===== src/rtl/pc_fetch_unit_if.sv =====
// Instruction-memory request/response bus between the fetch unit and memory.
// The fetch unit is the master: it issues Imem_Req/Imem_Addr and receives
// Imem_Ready (request accepted) plus Imem_Valid/Imem_Rdata (response).
interface pc_fetch_unit_if #(
   parameter int unsigned WIDTH_DATA_LENGTH = 32
);
   logic                         Imem_Req;
   logic [WIDTH_DATA_LENGTH-1:0] Imem_Addr;
   logic                         Imem_Ready;
   logic                         Imem_Valid;
   logic [WIDTH_DATA_LENGTH-1:0] Imem_Rdata;

   modport master (
      output Imem_Req,
      output Imem_Addr,
      input  Imem_Ready,
      input  Imem_Valid,
      input  Imem_Rdata
   );

   modport slave (
      input  Imem_Req,
      input  Imem_Addr,
      output Imem_Ready,
      output Imem_Valid,
      output Imem_Rdata
   );
endinterface


===== src/rtl/pc_fetch_unit.sv =====
// Program-counter fetch unit: keeps at most one instruction-memory request in
// flight, holds the returned instruction until downstream consumes it, and
// redirects on taken branches. A response belonging to a request that was
// overtaken by a branch is dropped rather than presented.
module pc_fetch_unit #(
   parameter int unsigned                WIDTH_DATA_LENGTH = 32,
   parameter logic [WIDTH_DATA_LENGTH-1:0] RESET_PC        = 32'h0000_0000,
   parameter logic [WIDTH_DATA_LENGTH-1:0] NOP_INST        = 32'h0000_0013
) (
   input  logic                         clk,
   input  logic                         rst_n,
   input  logic                         PC_Fetch_EN,
   input  logic                         Br_Taken,
   input  logic [WIDTH_DATA_LENGTH-1:0] Br_Target,
   pc_fetch_unit_if.master              imem,
   output logic [WIDTH_DATA_LENGTH-1:0] PC_Out,
   output logic [WIDTH_DATA_LENGTH-1:0] Inst_Out,
   output logic                         Inst_Valid,
   output logic [15:0]                  Stall_Cycles
);

   typedef enum logic [1:0] {
      IDLE  = 2'd0,
      FETCH = 2'd1,
      WAIT  = 2'd2,
      HOLD  = 2'd3
   } state_t;

   state_t                         state_q, state_d;
   logic [WIDTH_DATA_LENGTH-1:0]   pc_q, pc_d;
   logic                           drop_q, drop_d;
   logic [WIDTH_DATA_LENGTH-1:0]   inst_out_q, inst_out_d;
   logic [WIDTH_DATA_LENGTH-1:0]   pc_out_q, pc_out_d;
   logic                           inst_valid_q, inst_valid_d;
   logic [15:0]                    stall_q, stall_d;

   logic [WIDTH_DATA_LENGTH-1:0]   br_pc;
   logic                           handshake;

   // Branch targets are forced to word alignment by clearing the low two bits.
   assign br_pc     = Br_Target & ~(WIDTH_DATA_LENGTH'(3));

   // Request is a pure decode of state and PC so the address is stable while
   // the memory is not ready.
   assign imem.Imem_Req  = (state_q == FETCH);
   assign imem.Imem_Addr = pc_q;
   assign handshake      = imem.Imem_Req & imem.Imem_Ready;

   assign PC_Out       = pc_out_q;
   assign Inst_Out     = inst_out_q;
   assign Inst_Valid   = inst_valid_q;
   assign Stall_Cycles = stall_q;

   // Next-state and next-register decode; every register holds unless changed.
   always_comb begin
      state_d      = state_q;
      pc_d         = pc_q;
      drop_d       = drop_q;
      inst_out_d   = inst_out_q;
      pc_out_d     = pc_out_q;
      inst_valid_d = inst_valid_q;
      stall_d      = stall_q;

      case (state_q)
         IDLE: begin
            state_d = FETCH;
         end

         FETCH: begin
            if (Br_Taken) begin
               pc_d = br_pc;
            end
            if (handshake) begin
               // A request accepted in the same cycle as a redirect is stale.
               state_d = WAIT;
               drop_d  = Br_Taken;
            end
         end

         WAIT: begin
            if (Br_Taken) begin
               pc_d = br_pc;
               if (imem.Imem_Valid) begin
                  drop_d  = 1'b0;
                  state_d = FETCH;
               end else begin
                  drop_d  = 1'b1;
               end
            end else if (imem.Imem_Valid) begin
               if (drop_q) begin
                  drop_d  = 1'b0;
                  state_d = FETCH;
               end else begin
                  inst_out_d   = imem.Imem_Rdata;
                  pc_out_d     = pc_q;
                  inst_valid_d = 1'b1;
                  pc_d         = pc_q + WIDTH_DATA_LENGTH'(4);
                  state_d      = HOLD;
               end
            end
         end

         HOLD: begin
            if (Br_Taken) begin
               pc_d         = br_pc;
               inst_valid_d = 1'b0;
               inst_out_d   = NOP_INST;
               state_d      = FETCH;
            end else if (PC_Fetch_EN) begin
               inst_valid_d = 1'b0;
               state_d      = FETCH;
            end else if (stall_q != '1) begin
               stall_d = stall_q + 16'd1;
            end
         end

         default: begin
            state_d = IDLE;
         end
      endcase
   end

   // FSM state register.
   always_ff @(posedge clk or negedge rst_n) begin
      if (!rst_n) begin
         state_q <= IDLE;
      end else begin
         state_q <= state_d;
      end
   end

   // Datapath registers: PC, drop flag, held instruction and stall counter.
   always_ff @(posedge clk or negedge rst_n) begin
      if (!rst_n) begin
         pc_q         <= RESET_PC;
         drop_q       <= 1'b0;
         inst_out_q   <= NOP_INST;
         pc_out_q     <= RESET_PC;
         inst_valid_q <= 1'b0;
         stall_q      <= '0;
      end else begin
         pc_q         <= pc_d;
         drop_q       <= drop_d;
         inst_out_q   <= inst_out_d;
         pc_out_q     <= pc_out_d;
         inst_valid_q <= inst_valid_d;
         stall_q      <= stall_d;
      end
   end

endmodule


===== src/flat_wrapper.sv =====
// flat-port wrapper written by rule: the top's interface ports become plain ports
module pc_fetch_unit_flat 
#(
   parameter int unsigned                WIDTH_DATA_LENGTH = 32,
   parameter logic [WIDTH_DATA_LENGTH-1:0] RESET_PC        = 32'h0000_0000,
   parameter logic [WIDTH_DATA_LENGTH-1:0] NOP_INST        = 32'h0000_0013
)
  (clk, rst_n, PC_Fetch_EN, Br_Taken, Br_Target, PC_Out, Inst_Out, Inst_Valid, Stall_Cycles, imem_Imem_Req, imem_Imem_Addr, imem_Imem_Ready, imem_Imem_Valid, imem_Imem_Rdata);
  pc_fetch_unit_if #(.WIDTH_DATA_LENGTH(WIDTH_DATA_LENGTH)) imem_i ();
  input  logic clk;
  input  logic rst_n;
  input  logic PC_Fetch_EN;
  input  logic Br_Taken;
  input  logic [WIDTH_DATA_LENGTH-1:0] Br_Target;
  output logic [WIDTH_DATA_LENGTH-1:0] PC_Out;
  output logic [WIDTH_DATA_LENGTH-1:0] Inst_Out;
  output logic Inst_Valid;
  output logic [15:0] Stall_Cycles;
  output wire logic [$bits(imem_i.Imem_Req)-1:0] imem_Imem_Req;
  output wire logic [$bits(imem_i.Imem_Addr)-1:0] imem_Imem_Addr;
  input wire logic [$bits(imem_i.Imem_Ready)-1:0] imem_Imem_Ready;
  input wire logic [$bits(imem_i.Imem_Valid)-1:0] imem_Imem_Valid;
  input wire logic [$bits(imem_i.Imem_Rdata)-1:0] imem_Imem_Rdata;
  assign imem_Imem_Req = imem_i.Imem_Req;
  assign imem_Imem_Addr = imem_i.Imem_Addr;
  assign imem_i.Imem_Ready = imem_Imem_Ready;
  assign imem_i.Imem_Valid = imem_Imem_Valid;
  assign imem_i.Imem_Rdata = imem_Imem_Rdata;
  pc_fetch_unit #(.WIDTH_DATA_LENGTH(WIDTH_DATA_LENGTH), .RESET_PC(RESET_PC), .NOP_INST(NOP_INST)) u_core (.clk(clk), .rst_n(rst_n), .PC_Fetch_EN(PC_Fetch_EN), .Br_Taken(Br_Taken), .Br_Target(Br_Target), .imem(imem_i), .PC_Out(PC_Out), .Inst_Out(Inst_Out), .Inst_Valid(Inst_Valid), .Stall_Cycles(Stall_Cycles));
endmodule

===== config.mk =====
export PLATFORM = ihp-sg13g2
export DESIGN_NAME = pc_fetch_unit_flat
export DESIGN_NICKNAME = d
export VERILOG_FILES = /design/src/rtl/pc_fetch_unit_if.sv /design/src/rtl/pc_fetch_unit.sv /design/src/flat_wrapper.sv
export SDC_FILE = /design/constraint.sdc
export NUM_CORES = 1
export LEC_CHECK = 0
export BUFFER_PORTS_ARGS = -buffer_cell sg13g2_buf_2
export CORE_AREA = 18 18 175 178
export CTS_CLUSTER_DIAMETER = 60
export CTS_CLUSTER_SIZE = 4
export DETAILED_ROUTE_END_ITERATION = 16
export DIE_AREA = 0 0 193 196
export PLACE_DENSITY = 0.64
export RECOVER_POWER = 100
export SYNTH_ARGS = -nofsm -noshare
export SYNTH_HDL_FRONTEND = slang
export SYNTH_SLANG_ARGS = --single-unit

===== constraint.sdc =====
create_clock -name clk -period 1.5 [get_ports clk]
set_input_delay 0.3 -clock clk [delete_from_list [all_inputs] [get_ports clk]]
set_output_delay 0.3 -clock clk [all_outputs]
set_load 0.1 [all_outputs]

==> results of run 1 <==
## area by class of cell
type	instances	share of cell area
Clock buffer	30	0.06903
Timing Repair Buffer	260	0.1669
Sequential cell	112	0.4523
Tie cell	4	0.002375
Multi-Input combinational cell	340	0.2871
Inverter	50	0.02227
## cells in the mapped netlist (all sizes together)
library cell / instances / area, µm²
a22oi: 37 / 401.4
and3: 6 / 76.20
dfrbpq: 112 / 5487
and4: 4 / 58.06
a21o: 6 / 76.20
nor2b: 5 / 45.36
nand3: 26 / 235.9
nand2: 40 / 290.3
mux2: 22 / 401.0
a21oi: 27 / 244.9
nand3b: 2 / 25.40
nor4: 11 / 185.1
or4: 2 / 29.03
buf: 44 / 346.6
nand4: 17 / 185.1
xnor2: 10 / 145.2
xor2: 4 / 58.06
a221oi: 4 / 58.06
inv: 50 / 272.2
or2: 5 / 45.36
nor2: 34 / 250.4
nand2b: 6 / 54.43
tielo: 1 / 7.258
and2: 8 / 72.58
nor3: 13 / 117.9
o21ai: 51 / 462.7
## state kept, by name (all words and copies together) (netlist names)
name                   cells
u_core.Inst_Out           32
u_core.PC_Out             30
u_core.imem.Imem_Addr     30
u_core.Stall_Cycles       16
u_core.state_q             2
u_core.Inst_Valid          1
u_core.drop_q              1
## routing by layer
metal	vias up	wire, µm
Metal4	0	367
Metal1	2476	-
Metal2	2142	11680
Metal5	-	0
Metal3	80	10720
## through the flow
step                      setup TNS (ns)  power [W]  worst slack, ns    util  area [µm²]
after global placement                 0    0.01210          0.08223  0.4701       11680
after floorplan                 -0.04122    0.01070         -0.04122       -        9696
after detailed placement               0    0.01219          0.06278  0.4701       11680
after global routing                   0    0.01497          0.02359  0.4920       12220
final                                  0    0.01441           0.1230  0.4920       12220
after CTS                              0    0.01478          0.04301  0.5040       12520
## cells by family after synthesis
kind of cell           share of synthesized area
other                                  0.0007535
multiplexers                             0.04163
AND/OR/NAND/NOR                           0.1735
XOR/XNOR                                 0.02110
buffers and inverters                    0.06424
AO/OA/AOI/OAI                             0.1291
flip-flops                                0.5697
## what timing repair did
| item | in CTS | in global routing |
|---|---|---|
| resized for setup | 0 | 4 |
| hold buffers | 0 | 0 |
| setup endpoints to repair | 0 | 9 |
## placed cells by master, fill, tap and decap left out, types with 2 or more instances in the layout
cell type  synthesis  routed
a21o_1             6       6
a21oi_1           27      27
a221oi_1           4       4
a22oi_1           37      37
and2_1             8       8
and3_1             5       5
and4_1             4       4
buf_1             29     200
buf_16             0      16
buf_2             15      71
buf_8              0       2
dfrbpq_1         112      89
dfrbpq_2           0      23
inv_1             50      50
mux2_1            21      21
nand2_1           40      40
nand2b_1           6       6
nand3_1           26      26
nand3b_1           2       2
nand4_1           17      17
nor2_1            33      33
nor2b_1            5       5
nor3_1            13      13
nor4_1             5       6
nor4_2             6       5
o21ai_1           51      51
or2_1              5       5
or4_1              2       2
tielo              1       4
xnor2_1           10      10
xor2_1             4       4
## how the worst min path moves through the flow
stage / from / end / slack, ns / depth (start not counted)
6_report: imem_Imem_Rdata[0] / u_core.Inst_Out[0] / 0.14 / 2
5_1_grt: imem_Imem_Rdata[0] / u_core.Inst_Out[0] / 0.1 / 2
4_1_cts: imem_Imem_Rdata[0] / u_core.Inst_Out[0] / 0.12 / 2
3_5_place_dp: u_core.PC_Out[3] / u_core.PC_Out[3] / 0.28 / 2
3_3_place_gp: u_core.PC_Out[3] / u_core.PC_Out[3] / 0.27 / 2
2_1_floorplan: u_core.Inst_Out[0] / u_core.Inst_Out[0] / 0.26 / 2
## power by group through the flow
stage / Sequential (W) / Clock, W / Combinational (W)
floorplan: 0.00941 / 0 / 0.00129
global placement: 0.00613 / 0 / 0.00597
detailed placement: 0.00617 / 0 / 0.00603
CTS: 0.00614 / 0.00261 / 0.00603
global route: 0.00624 / 0.00271 / 0.00602
finish: 0.00611 / 0.00256 / 0.00574
==> impl_metrics.ini, run 1 <==
[clock_network]
cts_setup_buffers = 0
cts_inserted_buffers = 17
cts_buffer_depth = 2
cts_sinks = 112
clk_pin_slew_ns = 0.03
cts_tree = done
clk_latency_ns = 0.30
cts-root-buf = buf_8
htreeDepth = 4

[placed_design]
io_buffers = 177
gp_congestion = 0.5686
dp.cells = 766
dp_hpwl_mm = 18.42

[route]
dr.pass1.iters = 4
drc = 0
antenna_left = 0
drt-total-wl_mm = 22.77
num_vias = 4698
drt-vias-per-instance = 5.902
drt-initial-drc-count = 244
wl_per_cell_um = 28.60

[cells_and_area]
fillers = 1522
drive_gt1_frac = 0.1520
syn2layout_area_growth_pct = 26.88
diodes = 0
multiInputGateArea_um2 = 3509
stdcell_count = 796
ff_latch_area_um2 = 5528
nets = 855

[power]
combPwrFrac = 0.398
p_clk_frac = 0.178
power_frac_seq = 0.424
swShare = 0.4301
powerDensity_nw_per_um2 = 1179
power.switching_w = 0.006196
leakagePower_nw = 842.7
intPower_w = 0.008209
ir_drop_uv = 22050

[timing]
finalCritPeriodShare = 0.9180
hold_ws_ns = 0.1367
drv_fanout = 1
relSlewSlack = 0.8159
min_period_ns = 1.377
setup_viol_count_final = 0
worstMarginPinSlew_ns = 0.4617
max_freq_ghz = 0.7262
skew_ns = 0.008986
grt_setup_unrepaired = no
hold_violations = 0
slew_viol_final = 0

[grt]
grt_use_metal2 = 0.1931
grt_pass1_wl_mm = 34.84
grt_max_degree = 17
antenna_found_initial = 0
grt_pass1_vias = 4972
use_metal3 = 0.1362
track_usage = 0.08106
grt_util_metal4 = 0
overflow = 0
gr-max-usage-layer = Metal2

[logic_synthesis]
syn_inst = 547
avgSynthCellArea_um2 = 17.61
ys_ff_latch = 112
synth_area_um2 = 9633
synth-seq-area-share = 0.5697
ys_warn_count = 1
ys_types = 31

[setup_path]
crit_required_ns = 1.68
crit_path_frequent_cell = nand4_1
crit_cells = 7
r2r_end = u_core.imem.Imem_Addr[28]
rr_startpoint = u_core.imem.Imem_Addr[5]
r2r_setup_slack_ns = 0.12
crit_buf_inv = 2
critPathMaxFanout = 6
r2r_cells = 7
worst_setup_path_start_kind = flip-flop
critical_path.slowest_cell = dfrbpq_2
cp.arrival_ns = 1.55
crit_chain = nand4_1 -> buf_2 -> nor4_2 -> buf_2 -> nand4_1 -> or4_1 -> nand4_1
cp_top_family = simple AND/OR/NAND/NOR gates
crit_type = flip-flop to flip-flop
critical_path.startpoint = u_core.imem.Imem_Addr[5]
cp-endpoint = u_core.imem.Imem_Addr[28]
slowest_delay_ns = 0.21
worstSetupEndpointType = flip-flop

[job]
maxCapViolCount = 0

[floorplan]
die-area_um2 = 37830
dieHeight_um = 196
tapCellCount = 0
start_util = 0.3877
fp.dieW_um = 193
ios = 184
rows = 42
coreArea_um2 = 24840

[run_status]
outcome = complete, but fails checks
violations = fanout limit

[min_path]
hp-class = input pin to flip-flop
No activity file was read; power rests on OpenSTA's default activity.
==> inputs of run 2 (changes only) <==
Settings changed: ABC_AREA set to 1, CORE_AREA 18 18 175 178 to 18 18 173 176, DIE_AREA 0 0 193 196 to 0 0 191 194, PLACE_DENSITY 0.64 to 0.65.
Clock period 1.5 ns to 1.4 ns, I/O delays scaled along.
==> impl_metrics.ini, run 2 <==
[run_status]
outcome = complete, but fails checks
violations = fanout limit, setup timing

[setup_path]
r2r_end = u_core.imem.Imem_Addr[30]
crit_chain = nand2_2 -> nor3_2 -> nand4_1 -> buf_2 -> nor3_2 -> nand4_1 -> nor3_2 -> nand4_1 -> nor3_2 -> nand3_1 -> nor3_2 -> nand3_1 -> nor3_2 -> nand2b_1 -> nand3_1 -> nand2b_1 -> nand2_1
worst_setup_path_start_kind = flip-flop
crit_type = flip-flop to flip-flop
worstSetupEndpointType = flip-flop
critPathMaxFanout = 4
r2r_cells = 17
slowest_delay_ns = 0.19
cp_top_family = simple AND/OR/NAND/NOR gates
cp.arrival_ns = 2.32
critical_path.slowest_cell = dfrbpq_2
r2r_setup_slack_ns = -0.74
crit_buf_inv = 1
crit_required_ns = 1.58
crit_path_frequent_cell = nor3_2
rr_startpoint = u_core.imem.Imem_Addr[3]

[floorplan]
fp.dieW_um = 191
tapCellCount = 0
ios = 184
rows = 41
start_util = 0.3946
dieHeight_um = 194
coreArea_um2 = 23950
die-area_um2 = 37050

[timing]
slew_viol_final = 0
hold_violations = 0
layout_setup_ws_ns = -0.7408
finalCritPeriodShare = 1.529
min_period_ns = 2.141
grt_setup_unrepaired = yes
drv_fanout = 1
skew_ns = 0.003130
max_freq_ghz = 0.4671
relSlewSlack = 0.8173
worstMarginPinSlew_ns = 0.4581
setup_viol_count_final = 33

[logic_synthesis]
synthXorXnorAreaFrac = 0.03225
synth_compound_area_frac = 0.1675
synthMuxAreaShare = 0.001919
avgSynthCellArea_um2 = 16.27
synth_area_leaders = dfrbpq_1 58%, o21ai_1 11%, nand2_1 7.5%, inv_1 4.9%, xnor2_1 3.2%
syn_inst = 581
synth_area_leader_cell = dfrbpq_1
ys_types = 23
synth-seq-area-share = 0.5804
ys.flop_type = dfrbpq_1
ys_warn_count = 1
synth_common_cells = 116 x o21ai_1, 112 x dfrbpq_1, 98 x nand2_1
synth_area_um2 = 9453
synth.top_cell.area_share = 0.5804
synth_simple_gate_area_frac = 0.1359
synth_most_common_cell = o21ai_1
ys_ff_latch = 112
synth_comb_area_leader = compound AO/OA/AOI/OAI gates

[clock_network]
cts_tree = done
cts_hold_buffers = 0
htreeDepth = 4
cts_buffer_depth = 2
clk_latency_ns = 0.30
clk_pin_slew_ns = 0.03
cts-root-buf = buf_8
cts_inserted_buffers = 17
cts_sinks = 112

[min_path]
min_path_cells = 2
min_from = imem_Imem_Rdata[0]
hp-class = input pin to flip-flop
holdPathEnd = u_core.Inst_Out[0]

[placed_design]
io_buffers = 177
dp_hpwl_mm = 18.45
gp_congestion = 0.5502

[power]
ir_drop_uv = 13650
leakagePower_nw = 755.3
power_w = 0.01569
powerDensity_nw_per_um2 = 1208

[route]
wl_per_cell_um = 24.69
dr.pass1.iters = 4
drc = 0
antenna_left = 0
drt-vias-per-instance = 5.311
num_vias = 4950
wl_metal2_mm = 11.78
metal3RoutedLength_mm = 10.93
drt-total-wl_mm = 23.01
wl_metal4_um = 292
drt-initial-drc-count = 185

[cells_and_area]
syn2layout_area_growth_pct = 37.37
final_common_cell = buf_1
mostFrequentLayoutCells = 273 x buf_1, 116 x o21ai_1, 104 x dfrbpq_1, 88 x nand2_1, 84 x buf_2
largest_reg_flops = 32
drive_gt1_frac = 0.1749
utilization = 0.5421
diodes = 0
nets = 989

[grt]
track_usage = 0.08396
antenna_found_initial = 0
grt_pass1_wl_mm = 35.34
grt_pass1_vias = 5352
overflow = 0
grt_max_degree = 17

[job]
maxCapViolCount = 0
==> run 2: how the worst max path moves through the flow <==
stage,depth (start not counted),end,start,slack [ns]
final,17,u_core.imem.Imem_Addr[30],u_core.imem.Imem_Addr[3],-0.74
after floorplan,18,u_core.imem.Imem_Addr[31],u_core.imem.Imem_Addr[3],-1.29
after detailed placement,17,u_core.imem.Imem_Addr[30],u_core.imem.Imem_Addr[3],-0.74
after global routing,18,u_core.imem.Imem_Addr[31],u_core.imem.Imem_Addr[3],-0.97
after CTS,17,u_core.imem.Imem_Addr[30],u_core.imem.Imem_Addr[3],-0.76
after global placement,18,u_core.imem.Imem_Addr[31],u_core.imem.Imem_Addr[3],-0.68
==> run 2: kinds of logic (layout without fill, tap and decap cells) <==
kind of cell	Yosys count	after routing
AOI/OAI and AO/OA	164	164
xor gates and xnor gates	21	21
buffers and inverters	123	471
DFF	112	112
muxes	1	1
other	1	4
and+or+nand+nor	159	159
==> run 2: worst reg2reg max path, delay by kind of cell (launching register included) <==
| kind | cells | stage delay, ns |
|---|---|---|
| buffers and inverters | 1 | 0.11 |
| and+or+nand+nor | 16 | 1.74 |
| DFF | 1 | 0.19 |
==> run 2: routing by layer <==
metal   vias up  track usage  part of all wire
Metal3       46       0.1404              0.48
Metal2     2254       0.2026              0.51
Metal1     2650            -                 -
Metal4        0            0             0.013
Metal5        -            0                 0
==> run 2: final cells by class <==
| cell class | instances | area, µm² |
|---|---|---|
| clock buffer | 32 | 858.2 |
| fill | 1408 | 10970 |
| inverter | 90 | 537.1 |
| multi-input combinational | 345 | 3288 |
| sequential | 112 | 5501 |
| tie | 4 | 29.03 |
| timing repair buffer | 349 | 2772 |
==> run 2: per-stage QoR <==
| stage | setup TNS [ns] | area (µm²) | hold WS [ns] | instances | setup slack, ns |
|---|---|---|---|---|---|
| after floorplan | -22.43 | 9593 | 0.2673 | 584 | -1.294 |
| after global placement | -10.46 | 11980 | 0.2780 | 859 | -0.6809 |
| after detailed placement | -11.81 | 12010 | 0.2809 | 863 | -0.7439 |
| after CTS | -12.73 | 13140 | 0.1112 | 929 | -0.7578 |
| after global routing | -18.72 | 12990 | 0.1081 | 932 | -0.9703 |
| final | -12.79 | 12990 | 0.1317 | 932 | -0.7408 |
==> run 2: power breakdown <==
| group | switching, W | internal (W) |
|---|---|---|
| Clock | 0.000939 | 0.00183 |
| Combinational | 0.00536 | 0.00127 |
| Sequential | 0.000409 | 0.00587 |
| Total | 0.00671 | 0.00897 |
==> run 2: timing repair <==
| item | 4_1_cts | 5_1_grt |
|---|---|---|
| resized for setup | 8 | 20 |
| pin swaps | 8 | 11 |
| endpoints found under the setup margin | 33 | 48 |
| setup buffers | 44 | 19 |
==> inputs of run 3 (changes only) <==
Settings changed: CTS_BUF_LIST set to sg13g2_buf_16, HOLD_SLACK_MARGIN set to 0.03.
==> impl_metrics.ini, run 3 (synthesis gave the netlist of run 2 again) <==
[route]
wl_per_cell_um = 24.57
drt-initial-drc-count = 189
antenna_left = 0
num_vias = 4963
drt-total-wl_mm = 22.92
metal3RoutedLength_mm = 10.89
dr.pass1.iters = 4
wl_metal4_um = 300
drc = 0
drt-vias-per-instance = 5.319
wl_metal2_mm = 11.73

[grt]
grt_max_degree = 17
track_usage = 0.08375
grt_pass1_wl_mm = 35.27
overflow = 0
grt_pass1_vias = 5333
antenna_found_initial = 0

[run_status]
outcome = complete, but fails checks
violations = fanout limit, setup timing

[clock_network]
htreeDepth = 4
cts_hold_buffers = 0
cts_buffer_depth = 2
clk_pin_slew_ns = 0.03
cts_inserted_buffers = 17
cts_tree = done
cts-root-buf = buf_16
cts_sinks = 112
clk_latency_ns = 0.22

[setup_path]
crit_type = flip-flop to flip-flop
r2r_cells = 17
critical_path.startpoint = u_core.imem.Imem_Addr[3]
worstSetupEndpointType = flip-flop
r2r_end = u_core.imem.Imem_Addr[30]
rr_startpoint = u_core.imem.Imem_Addr[3]
cp.arrival_ns = 2.25
crit_required_ns = 1.50
cp-endpoint = u_core.imem.Imem_Addr[30]
r2r_setup_slack_ns = -0.75
worst_setup_path_start_kind = flip-flop
critPathMaxFanout = 4

[timing]
layout_setup_ws_ns = -0.7521
skew_ns = 0.003320
slew_viol_final = 0
worstMarginPinSlew_ns = 0.4581
grt_setup_unrepaired = yes
min_period_ns = 2.152
drv_fanout = 1
finalCritPeriodShare = 1.537
setup_viol_count_final = 33
hold_violations = 0
relSlewSlack = 0.8173
max_freq_ghz = 0.4647

[cells_and_area]
syn2layout_area_growth_pct = 37.41
final_area_um2 = 12990
final_common_cell = buf_1
mostFrequentLayoutCells = 260 x buf_1, 116 x o21ai_1, 104 x dfrbpq_1, 91 x inv_1, 88 x nand2_1
diodes = 0
utilization = 0.5423
largest_reg_flops = 32
drive_gt1_frac = 0.1747
nets = 990

[floorplan]
die-area_um2 = 37050
ios = 184
dieHeight_um = 194
fp.dieW_um = 191
start_util = 0.3946
coreArea_um2 = 23950
tapCellCount = 0
rows = 41

[power]
ir_drop_uv = 13020
powerDensity_nw_per_um2 = 1204
leakagePower_nw = 755.0

[placed_design]
dp_hpwl_mm = 18.45
place_area_um2 = 12010
io_buffers = 177
post-place-ws_ns = -0.7439
gp_congestion = 0.5502

[min_path]
hp-class = input pin to flip-flop

[job]
maxCapViolCount = 0
run 3: cell count changes in the layout (fill, tap and decap cells not counted):
cell	previous run	this run
buf_8	5	4
buf_16	16	17
buf_2	84	83
inv_1	76	91
buf_1	273	260
nor2_2	9	10
nor2_1	11	10
run 3: how the worst min path moves through the flow:
stage,from,to,slack [ns],cells past startpoint
after floorplan,u_core.drop_q,u_core.drop_q,0.27,2
after global placement,u_core.Inst_Out[2],u_core.Inst_Out[2],0.28,2
after detailed placement,u_core.Inst_Out[10],u_core.Inst_Out[10],0.28,2
after CTS,imem_Imem_Rdata[4],u_core.Inst_Out[4],0.19,2
after global routing,imem_Imem_Rdata[4],u_core.Inst_Out[4],0.19,2
final,imem_Imem_Rdata[0],u_core.Inst_Out[0],0.22,2
run 3: final cells by class:
| class | count | area (µm²) |
|---|---|---|
| Inverter | 90 | 537.1 |
| Timing Repair Buffer | 350 | 2778 |
| Clock inverter | 15 | 81.65 |
| Multi-Input combinational cell | 345 | 3291 |
| Fill cell | 1405 | 10960 |
| Sequential cell | 112 | 5501 |
| Tie cell | 4 | 29.03 |
| Clock buffer | 17 | 771.1 |
run 3: metal layers:
layer   share of wire  GRT usage  vias to the layer above
Metal5              0          0                        -
Metal4          0.013          0                        0
Metal3           0.48     0.1404                       65
Metal2           0.51     0.2016                     2247
Metal1              -          -                     2651
run 3: repair_timing:
action                                  in CTS  in global routing
setup buffers                               43                 20
hold endpoints to repair                     0                  0
pin swaps                                    9                 13
endpoints found under the setup margin      33                 48
gates resized for setup                      8                 21
run 3: where the power goes:
group	internal (W)	switching [W]
clock network	0.00179	0.000937
logic	0.00126	0.00536
registers	0.00588	0.000411
run 3: worst max-delay path, cell delays in order, from the launching register on:
cell and delay, ns:
dfrbpq_2 0.19, nand2_2 0.06, nor3_2 0.09, nand4_1 0.10, buf_2 0.11, nor3_2 0.09, nand4_1 0.16, nor3_2 0.12
nand4_1 0.17, nor3_2 0.11, nand3_1 0.14, nor3_2 0.11, nand3_1 0.15, nor3_2 0.14, nand2b_1 0.11, nand3_1 0.09
nand2b_1 0.05, nand2_1 0.05
run 3: metrics by stage:
step	std cells	total power, W	setup TNS (ns)	hold slack [ns]
CTS	929	0.01597	-12.69	0.1940
detailed placement	863	0.01317	-11.81	0.2809
floorplan	584	0.01136	-22.43	0.2673
finish	933	0.01564	-12.63	0.2159
global route	933	0.01629	-18.75	0.1945
global placement	859	0.01309	-10.46	0.2780
